File: config.mk
export PLATFORM = ihp-sg13g2
export DESIGN_NAME = trap_ctrl
export DESIGN_NICKNAME = d
export VERILOG_FILES = /design/src/rtl/trap_ctrl.sv
export SDC_FILE = /design/constraint.sdc
export NUM_CORES = 1
export LEC_CHECK = 0
export ABC_CLOCK_PERIOD_IN_PS = 1200
export BUFFER_PORTS_ARGS = -buffer_cell sg13g2_buf_1
export CORE_UTILIZATION = 30
export CTS_BUF_LIST = sg13g2_buf_4 sg13g2_buf_8
export CTS_CLUSTER_DIAMETER = 80
export CTS_CLUSTER_SIZE = 6
export DETAILED_ROUTE_END_ITERATION = 16
export GPL_TIMING_DRIVEN = 0
export SLEW_MARGIN = 30
export SYNTH_ARGS = -nofsm -noshare
export SYNTH_HDL_FRONTEND = slang
export SYNTH_SLANG_ARGS = --single-unit
File: constraint.sdc
create_clock -name clk -period 1.2 [get_ports clk]
set_input_delay 0.24 -clock clk [delete_from_list [all_inputs] [get_ports clk]]
set_output_delay 0.24 -clock clk [all_outputs]
set_load 0.03 [all_outputs]
File: src/rtl/trap_ctrl.sv
// Machine-mode trap controller: arbitrates exceptions/interrupts/mret, sequences CSR writes, redirects fetch.
// Optional TRAP_VECTORED_EN: vectored interrupt dispatch when mtvec mode is 01.
module trap_ctrl #(
  parameter int unsigned XLEN   = 64,
  parameter int unsigned INST_W = 32
) (
  input  logic            clk,
  input  logic            rst_n,
  input  logic [XLEN-1:0] pc_i,
  input  logic [INST_W-1:0] inst_i,
  input  logic            jump_i,
  input  logic [XLEN-1:0] jump_pc_i,
  input  logic [3:0]      expt_info_i,
  input  logic [2:0]      irq_i,
  input  logic [XLEN-1:0] csr_mstatus_i,
  input  logic [XLEN-1:0] csr_mie_i,
  input  logic [XLEN-1:0] csr_mtvec_i,
  input  logic [XLEN-1:0] csr_mepc_i,
  output logic [XLEN-1:0] trap_addr_o,
  output logic            trap_valid_o,
  output logic            trap_hold_o,
  output logic            mepc_wen_o,
  output logic [XLEN-1:0] mepc_wdata_o,
  output logic            mcause_wen_o,
  output logic [XLEN-1:0] mcause_wdata_o,
  output logic            mtval_wen_o,
  output logic [XLEN-1:0] mtval_wdata_o,
  output logic            mstatus_wen_o,
  output logic [XLEN-1:0] mstatus_wdata_o
);

  typedef enum logic [1:0] {
    IDLE,
    TRAP,
    MRET
  } state_t;

  state_t state;

  logic [XLEN-1:0] cap_cause;
  logic [XLEN-1:0] cap_mepc;
  logic [XLEN-1:0] cap_mtval;

  logic            illegal, ecall, ebreak, mret;
  logic            int_mei, int_msi, int_mti;
  logic            evt_trap, evt_irq, evt_mret;
  logic [XLEN-1:0] evt_cause;
  logic            accept;
  logic [XLEN-1:0] mtvec_base;
  logic [XLEN-1:0] vec_addr;
  logic [XLEN-1:0] mstatus_trap;
  logic [XLEN-1:0] mstatus_mret;
  logic            unused_bits;

  assign {illegal, ecall, ebreak, mret} = expt_info_i;

  assign int_mei = csr_mstatus_i[3] & csr_mie_i[11] & irq_i[2];
  assign int_msi = csr_mstatus_i[3] & csr_mie_i[3]  & irq_i[1];
  assign int_mti = csr_mstatus_i[3] & csr_mie_i[7]  & irq_i[0];

  always_comb begin
    evt_trap  = 1'b1;
    evt_irq   = 1'b0;
    evt_cause = '0;
    if (illegal) begin
      evt_cause = XLEN'(2);
    end else if (ecall) begin
      evt_cause = XLEN'(11);
    end else if (ebreak) begin
      evt_cause = XLEN'(3);
    end else if (int_mei) begin
      evt_irq   = 1'b1;
      evt_cause = {1'b1, {(XLEN-5){1'b0}}, 4'd11};
    end else if (int_msi) begin
      evt_irq   = 1'b1;
      evt_cause = {1'b1, {(XLEN-5){1'b0}}, 4'd3};
    end else if (int_mti) begin
      evt_irq   = 1'b1;
      evt_cause = {1'b1, {(XLEN-5){1'b0}}, 4'd7};
    end else begin
      evt_trap  = 1'b0;
    end
  end

  assign evt_mret = mret & ~evt_trap;

  // The cycle the previous redirect is presented is not an arbitration slot,
  // which spaces successive traps at least three cycles apart.
  assign accept = (state == IDLE) & ~trap_valid_o;

  assign trap_hold_o = (state != IDLE) | evt_trap | mret;

  assign mtvec_base = {csr_mtvec_i[XLEN-1:2], 2'b00};

`ifdef TRAP_VECTORED_EN
  always_comb begin
    vec_addr = mtvec_base;
    if (cap_cause[XLEN-1] && (csr_mtvec_i[1:0] == 2'b01))
      vec_addr = mtvec_base + {{(XLEN-6){1'b0}}, cap_cause[3:0], 2'b00};
  end
`else
  assign vec_addr = mtvec_base;
`endif

  always_comb begin
    mstatus_trap        = csr_mstatus_i;
    mstatus_trap[7]     = csr_mstatus_i[3];
    mstatus_trap[3]     = 1'b0;
    mstatus_trap[12:11] = 2'b11;
  end

  always_comb begin
    mstatus_mret        = csr_mstatus_i;
    mstatus_mret[3]     = csr_mstatus_i[7];
    mstatus_mret[7]     = 1'b1;
    mstatus_mret[12:11] = 2'b11;
  end

  assign unused_bits = ^{csr_mie_i, csr_mtvec_i[1:0], cap_cause[XLEN-2:4]};

  always_ff @(posedge clk or negedge rst_n) begin
    if (!rst_n) begin
      state           <= IDLE;
      cap_cause       <= '0;
      cap_mepc        <= '0;
      cap_mtval       <= '0;
      trap_addr_o     <= '0;
      trap_valid_o    <= 1'b0;
      mepc_wen_o      <= 1'b0;
      mepc_wdata_o    <= '0;
      mcause_wen_o    <= 1'b0;
      mcause_wdata_o  <= '0;
      mtval_wen_o     <= 1'b0;
      mtval_wdata_o   <= '0;
      mstatus_wen_o   <= 1'b0;
      mstatus_wdata_o <= '0;
    end else begin
      trap_addr_o     <= '0;
      trap_valid_o    <= 1'b0;
      mepc_wen_o      <= 1'b0;
      mepc_wdata_o    <= '0;
      mcause_wen_o    <= 1'b0;
      mcause_wdata_o  <= '0;
      mtval_wen_o     <= 1'b0;
      mtval_wdata_o   <= '0;
      mstatus_wen_o   <= 1'b0;
      mstatus_wdata_o <= '0;
      case (state)
        IDLE: begin
          if (accept && evt_trap) begin
            state     <= TRAP;
            cap_cause <= evt_cause;
            cap_mepc  <= (evt_irq && jump_i) ? jump_pc_i : pc_i;
            cap_mtval <= illegal ? {{(XLEN-INST_W){1'b0}}, inst_i} : '0;
          end else if (accept && evt_mret) begin
            state <= MRET;
          end
        end
        TRAP: begin
          state           <= IDLE;
          trap_valid_o    <= 1'b1;
          trap_addr_o     <= vec_addr;
          mepc_wen_o      <= 1'b1;
          mepc_wdata_o    <= cap_mepc;
          mcause_wen_o    <= 1'b1;
          mcause_wdata_o  <= cap_cause;
          mtval_wen_o     <= 1'b1;
          mtval_wdata_o   <= cap_mtval;
          mstatus_wen_o   <= 1'b1;
          mstatus_wdata_o <= mstatus_trap;
        end
        MRET: begin
          state           <= IDLE;
          trap_valid_o    <= 1'b1;
          trap_addr_o     <= csr_mepc_i;
          mstatus_wen_o   <= 1'b1;
          mstatus_wdata_o <= mstatus_mret;
        end
        default: state <= IDLE;
      endcase
    end
  end

endmodule

### Yosys cells after proc, flatten, opt, wreduce, memory -nomap -nowiden

Cells that the tools add are included.
W data, S select, Z words.

* register bits: 516
* input bits: 426
* output and inout bits: 326
* word-level logic and storage cells: 60

* equality and inequality tests: 3
* muxes and demuxes: 27
* bitwise operators: 12
* reduce and logical (&&, ||, !) cells: 7

Operators with widths (number)
* $mux W64: 10
* $pmux W64 S2: 2
* $mux W32: 1
* $mux W1: 11
* $and A1 B1 Y1: 8
* $mux W2: 3
* $logic_and A1 B1 Y1: 3
* $ne A3 B1 Y1 const B: 1
* $eq A2 B1 Y1 const B: 1
* $eq A2 B2 Y1 const B: 1
* $logic_not A2 Y1: 1
* $not A1 Y1: 2
* $or A1 B1 Y1: 2
* $reduce_and A2 Y1: 1
* $reduce_bool A2 Y1: 1
* $reduce_or A2 Y1: 1

### Logic depth before layout (Yosys ltp)

Gate-level depths: netlist of run 1.

* depth after elaboration: 14
* gate-level depth with buffers: 8
* depth with buffers taken out: 5

### Worst setup path before layout of run 1

OpenSTA, ideal clock, no wires.

* path type: input to register
* start point: input expt_info_i[3]
* end point: register cap_mepc[10]
* library setup time: 0.122 ns
* data arrival time: 1.022 ns
* data required time: 1.078 ns
* setup slack: 0.056 ns
* stages: 7
* buffers on the path: 3
* cell sequence: buf_8 -> nor3_1 -> and3_2 -> buf_16 -> buf_16 -> mux2_1 -> mux2_1

* cells in the longest elaborated chain, start to end: 3
* elaborated cells on any way between the ends: 6
* those cells by class: mux: 3; reduce/logical: 3

RTL lines
* start: declaration: line 13 `input logic [3:0] expt_info_i,`
* $mux W1: line 65 `if (illegal) begin`
* $logic_and A1 B1 Y1, on equally long branches: line 153, 150
* $mux W64 or $reduce_and A2 Y1 (tied branches)
* end signal: assignment: line 153 `cap_mepc <= (evt_irq && jump_i) ? jump_pc_i : pc_i;`
* end: declaration: line 41 `logic [XLEN-1:0] cap_mepc;`

Several ways; a longest one is shown, not always the timed one.
A chain may end at the register's enable or synchronous reset.

==> impl_metrics.csv, run 1 <==
group,metric,value,unit
status,outcome,"finished, violations left",
status,failed_checks,"fanout limit",
worst_setup_path,crit_arrival,1.33,ns
placed_design,place_ws,-1.304,ns
die,ioPinCount,752,
die,die_h,317.2,um
drt,dr_wl_metal3,33.81,mm
finish,regArea,0.01627,mm2
placed_design,place.gp.congestion,0.6550,
finish,n_antenna_cell,0,
drt,routed-wl-metal4,2.616,mm
timing,relSlewSlack,89.12,%
global_route,grt_usage,9.175,%
finish,nets,2398,
yosys,synth_top_area_share,68.08,%
drt,wirelength,74.11,mm
timing,rsz0062_at_grt,"yes",
worst_setup_path,critPathMaxStageDelay,0.28,ns
die,n_tap_cell,0,
cts,cts_max_path_buffers,3,
global_route,antenna_found_initial,0,
worst_setup_path,cp.required,1.35,ns
timing,layout_setup_ws,0.02245,ns
yosys,synth-seq-cells,332,
global_route,gr-total-overflow,0,
finish,postLayoutCellArea,0.03332,mm2
run,max_cap_violations,0,
cts,clock-sinks,332,
die,rows,74,
drt,wl_metal2,37.54,mm
finish,drive_gt1_share,10.35,%
timing,setup_viol,0,
yosys,syn_avg_cell_area,23.11,um2
worst_setup_path,crit_path_end_kind,"async pin",
finish,area_delta_synth_final,39.43,%
yosys,seq_area_frac_synth,68.08,%
worst_setup_path,cpMostUsedCell,"buf_1",
timing,fin_crit_sh,98.13,%
yosys,ys_warn_count,1,
global_route,grt_max_degree,17,
finish,multi_input_area,0.005371,mm2
worst_hold_path,min_path_cells,2,
placed_design,post_dp_cell_area,0.02969,mm2
cts,clkTransAtPathRegs,0.03,ns
cts,cts_tree,"done",
die,start_util,30.32,%
timing,worst_pin_slew,0.2727,ns
finish,final_cells,1980,
power_and_ir_drop,power_leakage,3107,nW
timing,min_period,1.178,ns
worst_setup_path,slowest_stage,"buf_1",
cts,htreeDepth,4,
worst_setup_path,cp_cell_sequence,"buf_1 > buf_1 > buf_1 > buf_1 > buf_1",
placed_design,dp_cells,1833,
cts,cts_made_buffers,74,
power_and_ir_drop,peakVddDrop,18.32,mV
cts,clock_latency,0.34,ns
drt,dr_total_vias,10650,
drt,drt_iter0_drc,623,
yosys,yosys-top-cells-area,"dfrbpq_1 68%, mux2_1 9.7%, and2_1 6.2%, buf_1 3.6%, a22oi_1 3.0%",
drt,viasPerCell,5.380,
die,coreArea,0.07881,mm2
global_route,grt_pass1_wl,100.0,mm
drt,drt_first_pass_iters,4,
die,die_x,317.2,um
placed_design,dp_hpwl,60.05,mm
finish,fillCellCount,4573,
placed_design,port_buffers,594,
timing,drv_fanout,1,
global_route,grt_pass1_vias,11110,
timing,fmax,849.2,MHz
drt,ant_nets,0,
power_and_ir_drop,power_density,1231,mW/mm2
cts,root_buffer,"buf_8",
yosys,syn_area,0.02389,mm2
die,fp.dieArea,0.1006,mm2
drt,drc,0,
yosys,syn_inst,1034,
timing,fin_skew,0.008424,ns
timing,hold_violations,0,
power_and_ir_drop,total_power,0.04102,W
drt,avgRoutedWirePerCell,37.43,um
worst_setup_path,worstPathMaxFanout,8,
worst_hold_path,hold_path.class,"primary input to flip-flop",
worst_setup_path,rr_worst_depth,6,
worst_setup_path,startpoint_type,"primary input",
timing,holdWs,0.04819,ns
timing,slew_viol_final,0,
worst_setup_path,worstSetupPathType,"primary input to async pin",
yosys,yosysTopAreaCell,"dfrbpq_1",
yosys,ys_types,26,
critical path, delay by kind of cell:
family	cells	cell delay, ns
buf+inv	5	1.08
power by group:
part / total (W) / internal [W] / switching, W
Sequential: 0.0213 / 0.0204 / 0.000902
Combinational: 0.0115 / 0.00486 / 0.00667
Clock: 0.00815 / 0.00496 / 0.00318
cell families after synthesis:
group / share of synthesized area (%)
mux: 9.721
flops: 68.08
compound gates: 4.455
simple gates: 8.179
buf+inv: 9.539
other cells: 0.03038
synth_stat cells:
cell      instances
a21o_1            2
a21oi_1           1
a21oi_2           1
a22oi_1          66
and2_1          164
and3_1            1
and3_2            1
buf_1           119
buf_16           11
buf_2            17
buf_8             8
dfrbpq_1        332
inv_1            99
inv_16            1
mux2_1          128
nand2_1           3
nand2b_1          2
nand3_1          32
nand4_1           1
nor2_1            2
nor2b_1           3
nor3_1            4
o21ai_1          33
or2_1             1
or3_1             1
tielo             1
final cells by class:
| type | instances | share of cell area [%] |
|---|---|---|
| timing repair buffer | 774 | 19.92 |
| tie | 91 | 1.982 |
| clock buffer | 81 | 5.735 |
| inverter | 100 | 1.737 |
| clock inverter | 3 | 0.08714 |
| buffer | 153 | 5.582 |
| sequential | 332 | 48.83 |
| multi-input combinational | 446 | 16.12 |
layer usage:
| metal | up-vias | global-route usage (%) | part of all wire [%] |
|---|---|---|---|
| Metal3 | 291 | 15.20 | 46 |
| Metal2 | 4986 | 21.57 | 51 |
| Metal1 | 5370 | - | - |
| Metal5 | - | 0.04732 | 0.20 |
| Metal4 | 6 | 0.5102 | 3.5 |
timing repair:
action,CTS,global route
resized for setup,100,48
hold endpoints to repair,17,27
hold buffers,17,27
endpoints found under the setup margin,344,225
setup buffers,12,9
pin swaps,8,9
cell usage in the layout (no fill, tap or decap), types with 2 or more instances in the layout:
| cell type | count |
|---|---|
| and2_1 | 164 |
| nor2b_2 | 2 |
| inv_1 | 96 |
| mux2_1 | 128 |
| dfrbpq_1 | 329 |
| a22oi_1 | 66 |
| o21ai_1 | 33 |
| buf_1 | 777 |
| nand2_1 | 3 |
| buf_4 | 15 |
| dlygate4sd3_1 | 44 |
| a21o_1 | 2 |
| nand3_1 | 32 |
| nor3_2 | 2 |
| inv_4 | 2 |
| dfrbpq_2 | 3 |
| nand2b_1 | 2 |
| buf_2 | 44 |
| nor3_1 | 2 |
| tielo | 91 |
| inv_2 | 4 |
| buf_8 | 109 |
| buf_16 | 19 |
worst paths after layout:
check | start | to | slack [ns]
max | rst_n | mstatus_wdata_o[0]$_DFF_PN0_ | 0.02
min | csr_mstatus_i[37] | mstatus_wdata_o[37]$_DFF_PN0_ | 0.05
max reg2reg | state[1]$_DFFE_PN0P_ | trap_addr_o[35]$_DFF_PN0_ | 0.07
min reg2reg | cap_cause[2]$_DFFE_PN0P_ | mcause_wdata_o[2]$_DFF_PN0_ | 0.26
max in group clk | irq_i[2] | cap_mtval[25]$_DFFE_PN0P_ | 0.05
min in group asynchronous | rst_n | mepc_wdata_o[57]$_DFF_PN0_ | 0.49
registers in the layout, summed over array words and instances, names as in the netlist:
register,count
cap_cause,5
cap_mepc,64
cap_mtval,32
mcause_wdata_o,5
mepc_wdata_o,64
mstatus_wdata_o,63
mtval_wdata_o,32
mtval_wen_o,1
state,2
trap_addr_o,64
metrics by stage:
stage	util [%]	setup TNS, ns
after floorplan	-	0
after global placement	36.62	-2295.50
after detailed placement	37.67	-221.26
after CTS	41.13	0
after global routing	42.27	-0.08357
final	42.27	0
Power figures use the tool's default switching activity.
==> run 2, diff against run 1 <==
--- a/config.mk
+++ b/config.mk
@@ -5,7 +5,8 @@
 export SDC_FILE = /design/constraint.sdc
 export NUM_CORES = 1
 export LEC_CHECK = 0
-export ABC_CLOCK_PERIOD_IN_PS = 1200
+export ABC_AREA = 1
+export ABC_CLOCK_PERIOD_IN_PS = 990
 export BUFFER_PORTS_ARGS = -buffer_cell sg13g2_buf_1
 export CORE_UTILIZATION = 30
 export CTS_BUF_LIST = sg13g2_buf_4 sg13g2_buf_8
==> constraint.sdc (replaced) <==
create_clock -name clk -period 0.99 [get_ports clk]
set_input_delay 0.198 -clock clk [delete_from_list [all_inputs] [get_ports clk]]
set_output_delay 0.198 -clock clk [all_outputs]
set_load 0.03 [all_outputs]
==> impl_metrics.csv, run 2 <==
group,metric,value,unit
die,rows,76,
drt,avgRoutedWirePerCell,36.53,um
timing,relSlewSlack,88.87,%
worst_hold_path,hold_path.class,"primary input to flip-flop",
finish,final_util,50.23,%
cts,clock_latency,0.34,ns
die,ioPinCount,752,
worst_setup_path,startpoint_type,"primary input",
placed_design,dp_hpwl,66.46,mm
drt,wl_metal2,45.63,mm
timing,slew_viol_final,0,
status,outcome,"finished, violations left",
die,coreArea,0.08384,mm2
yosys,syn_avg_cell_area,18.11,um2
timing,fin_skew,0.01101,ns
drt,drt_first_pass_iters,4,
worst_setup_path,cp.required,1.21,ns
drt,dr_wl_metal3,40.88,mm
die,die_h,327.1,um
worst_setup_path,rr_worst_depth,12,
yosys,synth_commonest_cells,"348 x nand2_1, 332 x dfrbpq_1, 130 x nor2b_1, 129 x buf_1, 103 x inv_1",
finish,final_common_cell,"buf_1",
drt,wirelength,92.79,mm
worst_hold_path,min_path_cells,3,
timing,fmax,821.5,MHz
yosys,yosysMostFrequentCell,"nand2_1",
yosys,seq_area_frac_synth,63.53,%
drt,dr_total_vias,13710,
worst_setup_path,worstPathMaxFanout,8,
placed_design,port_buffers,594,
yosys,ys_types,25,
status,failed_checks,"fanout limit, setup timing",
drt,routed-wl-metal4,6.205,mm
yosys,ys_warn_count,1,
drt,ant_nets,0,
cts,root_buffer,"buf_8",
drt,drt_iter0_drc,872,
worst_hold_path,hp-start,"csr_mtvec_i[50]",
placed_design,place.gp.congestion,0.6200,
power_and_ir_drop,power_density,1433,mW/mm2
cts,clkTransAtPathRegs,0.03,ns
global_route,grt_pass1_vias,13940,
cts,cts_max_path_buffers,3,
timing,worst_pin_slew,0.2792,ns
placed_design,dp_cells,2234,
global_route,grt_pass1_wl,121.8,mm
power_and_ir_drop,power_leakage,3062,nW
timing,drv_fanout,1,
drt,viasPerCell,5.398,
cts,cts_tree,"done",
finish,drive_gt1_share,23.83,%
die,n_tap_cell,0,
cts,htreeDepth,4,
worst_setup_path,crit_arrival,1.44,ns
run,max_cap_violations,0,
finish,top_regs,"cap_mepc x64, mepc_wdata_o x64, trap_addr_o x64",
power_and_ir_drop,peakVddDrop,15.91,mV
timing,fin_crit_sh,123.0,%
yosys,synthFlopType,"dfrbpq_1",
placed_design,place_ws,-1.852,ns
timing,min_period,1.217,ns
finish,final_cells,2540,
yosys,yosys-top-cells-area,"dfrbpq_1 64%, nand2_1 9.9%, nor2b_1 4.6%, buf_1 3.7%, o21ai_1 3.4%",
die,fp.dieArea,0.1070,mm2
die,start_util,30.54,%
global_route,grt_usage,10.36,%
global_route,use_metal2,24.42,%
global_route,grt_max_degree,17,
worst_setup_path,r2r_end,"cap_mepc[55]$_DFFE_PN0P_",
timing,setup_viol,288,
yosys,synth_top_area_share,63.53,%
global_route,gr-total-overflow,0,
finish,nets,2954,
global_route,metal4_usage,1.038,%
finish,area_delta_synth_final,64.51,%
timing,holdWs,0.04071,ns
global_route,antenna_found_initial,1,
yosys,syn_area,0.02560,mm2
global_route,grt_use_metal3,16.75,%
die,die_x,327.1,um
worst_setup_path,worstSetupPathType,"primary input to flip-flop",
yosys,synth-seq-cells,332,
timing,hold_violations,0,
worst_hold_path,min_to,"trap_addr_o[50]$_DFF_PN0_",
timing,rsz0062_at_grt,"yes",
yosys,yosysTopAreaCell,"dfrbpq_1",
worst_setup_path,r2r-start,"state[1]$_DFFE_PN0P_",
cts,cts_made_buffers,74,
worst_setup_path,crit_path_end_kind,"flip-flop",
global_route,grt.busiest_layer,"Metal2",
timing,layout_setup_ws,-0.2273,ns
cts,clock-sinks,332,
worst_setup_path,r2r_slack,-0.22,ns
yosys,syn_inst,1414,
finish,final_cell_mix,"753 x buf_1, 329 x dfrbpq_1, 251 x nand2_1",
drt,drc,0,
## run 2: changes by cell type in the layout (fill, tap and decap cells not counted), sizes merged, moves of 66 or more
cell	before	now
nand2	3	421
and2	164	0
nor2b	3	132
mux2	128	0
buf	964	1080
dlygate4sd3	44	126
a22oi	66	0
## run 2: worst max path at each step
stage / startpoint / end / slack, ns / cells after the start
after floorplan: expt_info_i[3] / cap_mepc[43]$_DFFE_PN0P_ / -0.04 / 12
after global placement: rst_n / mepc_wdata_o[54]$_DFF_PN0_ / -7.28 / 1
after detailed placement: csr_mstatus_i[3] / cap_mepc[46]$_DFFE_PN0P_ / -1.85 / 14
after CTS: state[1]$_DFFE_PN0P_ / cap_mepc[61]$_DFFE_PN0P_ / -0.26 / 13
after global routing: state[0]$_DFFE_PN0P_ / cap_mepc[54]$_DFFE_PN0P_ / -0.33 / 12
final: expt_info_i[2] / cap_mepc[48]$_DFFE_PN0P_ / -0.23 / 15
## run 2: cell type report
cell class                      instances  area [um2]
Timing Repair Buffer                  965       12450
Fill cell                            4468       41720
Sequential cell                       332       16270
Clock inverter                          6       39.92
Tie cell                               91       660.4
Multi-Input combinational cell        799        7395
Clock buffer                           81        1911
Buffer                                160        2760
Inverter                              105       627.8
Antenna cell                            1       5.443
## run 2: routing by layer
| metal | part of all wire [%] | up-vias |
|---|---|---|
| Metal1 | - | 6688 |
| Metal2 | 49 | 6458 |
| Metal3 | 44 | 559 |
| Metal4 | 6.7 | 6 |
| Metal5 | 0.084 | - |
## run 2: cell families (layout without fill, tap and decap cells)
family,Yosys count,in the layout,share of synthesized area (%)
compound gates,99,99,3.522
flops,332,332,63.53
buf+inv,282,1317,10.28
simple gates,700,700,22.64
other cells,1,92,0.02835
## run 2: worst max-delay path, stage by stage
cell      delay [ns]
buf_1           0.05
inv_1           0.05
nand3b_1        0.13
buf_4           0.13
nor2b_2         0.09
buf_1           0.11
nand2_2         0.06
buf_8           0.09
buf_16          0.09
buf_8           0.08
buf_2           0.11
nand2_1         0.05
nand2_1         0.10
nand2_2         0.05
nand2_2         0.04
## run 2: power by group
group	switching [W]	internal [W]	total [W]
combinational	0.0109	0.0137	0.0246
sequential	0.00115	0.0245	0.0257
clock	0.00401	0.00602	0.0100
total	0.0161	0.0443	0.0603
## run 2: per-stage QoR
stage,TNS [ns],area [um2],power (W)
after floorplan,-2.570,26370,0.03367
after global placement,-2451.59,30680,0.03841
after detailed placement,-366.72,31670,0.03886
after CTS,-45.21,40200,0.05674
after global routing,-51.90,42110,0.06248
final,-26.83,42120,0.06034
## run 2: what timing repair did
item,in CTS,in global routing
setup buffers,86,42
gates resized for setup,502,238
endpoints found under the setup margin,452,392
hold buffers,115,11
endpoints found under the hold margin,93,10
pin swaps,67,45
==> run 3, diff against run 2 <==
--- a/config.mk
+++ b/config.mk
@@ -6,7 +6,7 @@
 export NUM_CORES = 1
 export LEC_CHECK = 0
 export ABC_AREA = 1
-export ABC_CLOCK_PERIOD_IN_PS = 990
+export ABC_CLOCK_PERIOD_IN_PS = 1400
 export BUFFER_PORTS_ARGS = -buffer_cell sg13g2_buf_1
 export CORE_UTILIZATION = 30
 export CTS_BUF_LIST = sg13g2_buf_4 sg13g2_buf_8
==> constraint.sdc (replaced) <==
create_clock -name clk -period 1.4 [get_ports clk]
set_input_delay 0.28 -clock clk [delete_from_list [all_inputs] [get_ports clk]]
set_output_delay 0.28 -clock clk [all_outputs]
set_load 0.03 [all_outputs]
==> impl_metrics.csv, run 3 (same netlist as run 2, synthesis figures left out) <==
group,metric,value,unit
worst_setup_path,cp.required,1.62,ns
worst_setup_path,critPathMaxStageDelay,0.15,ns
placed_design,place.gp.congestion,0.6078,
finish,nets,2790,
die,coreArea,0.08384,mm2
finish,drive_gt1_share,11.89,%
finish,final_cells,2372,
cts,postCtsHoldBufs,0,
timing,layout_setup_ws,0.05475,ns
timing,fin_crit_sh,96.09,%
power_and_ir_drop,peakVddDrop,24.15,mV
timing,hold_violations,0,
cts,cts_max_path_buffers,3,
status,failed_checks,"fanout limit",
worst_setup_path,rr_worst_depth,15,
run,max_cap_violations,0,
worst_hold_path,min_path_cells,2,
worst_hold_path,min_to,"mstatus_wdata_o[20]$_DFF_PN0_",
global_route,gr-total-overflow,0,
finish,top_regs,"cap_mepc x64, mepc_wdata_o x64, trap_addr_o x64",
placed_design,dp_cells,2232,
drt,wirelength,77.28,mm
worst_setup_path,r2r-start,"state[0]$_DFFE_PN0P_",
cts,cts_tree,"done",
die,die_x,327.1,um
finish,final_cell_mix,"858 x buf_1, 342 x nand2_1, 329 x dfrbpq_1",
placed_design,port_buffers,594,
cts,cts_made_buffers,74,
worst_setup_path,cpMostUsedCell,"nand2_1",
timing,min_period,1.345,ns
global_route,grt_pass1_wl,108.3,mm
timing,worst_pin_slew,0.2639,ns
worst_setup_path,crit_arrival,1.56,ns
global_route,grt_usage,9.223,%
power_and_ir_drop,power_leakage,3297,nW
cts,htreeDepth,4,
die,fp.dieArea,0.1070,mm2
timing,fin_skew,0.009760,ns
placed_design,dp_hpwl,64.41,mm
worst_setup_path,crit_path_end_kind,"flip-flop",
timing,relSlewSlack,89.47,%
worst_hold_path,hold_path.class,"primary input to flip-flop",
worst_setup_path,r2r_end,"mtval_wen_o$_DFF_PN0_",
drt,drt_iter0_drc,640,
finish,final_util,41.08,%
worst_setup_path,cp_cell_sequence,"buf_1 > nand3_1 > nand3_1 > buf_2 > buf_2 > buf_1 > nand2_2 > buf_8 > buf_8 > buf_8 > buf_2 > nand2_1 > nand2_1 > nand2_1 > nand2_1",
die,ioPinCount,752,
die,die_h,327.1,um
worst_setup_path,worstSetupPathType,"primary input to flip-flop",
worst_setup_path,slowest_stage,"nand3_1",
worst_setup_path,startpoint_type,"primary input",
worst_hold_path,hp-start,"csr_mstatus_i[20]",
drt,drc,0,
cts,clkTransAtPathRegs,0.03,ns
finish,area_delta_synth_final,34.52,%
global_route,grt_pass1_vias,12850,
global_route,grt_max_degree,17,
die,rows,76,
worst_setup_path,worstPathMaxFanout,8,
timing,slew_viol_final,0,
finish,n_antenna_cell,0,
worst_setup_path,r2r_slack,0.08,ns
placed_design,post_dp_cell_area,0.03154,mm2
drt,dr_total_vias,12130,
timing,drv_fanout,1,
drt,drt_first_pass_iters,5,
die,n_tap_cell,0,
drt,avgRoutedWirePerCell,32.58,um
cts,clock_latency,0.33,ns
die,start_util,30.54,%
placed_design,place_ws,-1.524,ns
finish,final_common_cell,"buf_1",
cts,clock-sinks,332,
timing,fmax,743.4,MHz
cts,root_buffer,"buf_8",
finish,postLayoutCellArea,0.03444,mm2
power_and_ir_drop,power_density,1015,mW/mm2
global_route,antenna_found_initial,1,
timing,setup_viol,0,
timing,setup_tns,0,ns
status,outcome,"finished, violations left",
drt,viasPerCell,5.113,
drt,ant_nets,0,
[run 3: cell types whose count changed in the layout (fill, tap and decap cells not counted), moves of 2 or more]
cell and delta:
buf_4 +8, buf_16 -114, nand2_1 +91, nor2b_1 +53, nand2_2 -91, nor2_2 -36, dlygate4sd3_1 -126, buf_8 -20
inv_1 -3, nor2b_2 -53, nor2_1 +36, buf_2 -15, buf_1 +105, inv_4 -2
[run 3: how the worst max path moves through the flow]
stage | from | endpoint | slack (ns) | cells past startpoint
2_1_floorplan | expt_info_i[3] | trap_hold_o | 0.27 | 7
3_3_place_gp | rst_n | mepc_wdata_o[41]$_DFF_PN0_ | -6.91 | 1
3_5_place_dp | csr_mstatus_i[3] | cap_mepc[51]$_DFFE_PN0P_ | -1.52 | 14
4_1_cts | state[1]$_DFFE_PN0P_ | cap_mepc[45]$_DFFE_PN0P_ | 0.001 | 13
5_1_grt | state[0]$_DFFE_PN0P_ | mtval_wen_o$_DFF_PN0_ | -0.05 | 15
6_report | irq_i[1] | cap_mepc[26]$_DFFE_PN0P_ | 0.05 | 15
[run 3: cell type report]
class / instances / area (um2)
Inverter: 105 / 591.5
Tie cell: 91 / 660.4
Clock inverter: 1 / 10.89
Timing Repair Buffer: 784 / 6136
Buffer: 177 / 2065
Clock buffer: 83 / 1958
Sequential cell: 332 / 16270
Multi-Input combinational cell: 799 / 6748
Fill cell: 5153 / 49400
[run 3: routing by layer]
layer	vias up	wire (um)	part of all wire [%]	GRT usage (%)
Metal1	6351	-	-	-
Metal2	5541	37780	49	21.16
Metal3	237	37670	49	15.96
Metal4	0	1829	2.4	0.1981
Metal5	-	0	0	0
[run 3: where the power goes]
| part | total (W) | internal, W | switching (W) |
|---|---|---|---|
| Sequential | 0.0180 | 0.0173 | 0.000696 |
| Clock | 0.00705 | 0.00435 | 0.00270 |
| Combinational | 0.00987 | 0.00379 | 0.00608 |
[run 3: stage by stage]
stage                     total power [W]  hold slack [ns]
after floorplan                   0.02380           0.2545
after global placement            0.02712           0.2615
after detailed placement          0.02751           0.2624
after CTS                         0.03487          0.04145
after global routing              0.03652          0.03252
final                             0.03494          0.09172
[run 3: repair_timing]
action | CTS | global route
setup buffers | 43 | 20
endpoints found under the setup margin | 247 | 169
pin swaps | 6 | 11
hold endpoints to repair | 0 | 0
gates resized for setup | 71 | 46
[run 3: critical path: cells and delay by family]
family	cells	cell delay, ns
AND/OR/NAND/NOR	7	0.55
buffers and inverters	8	0.74
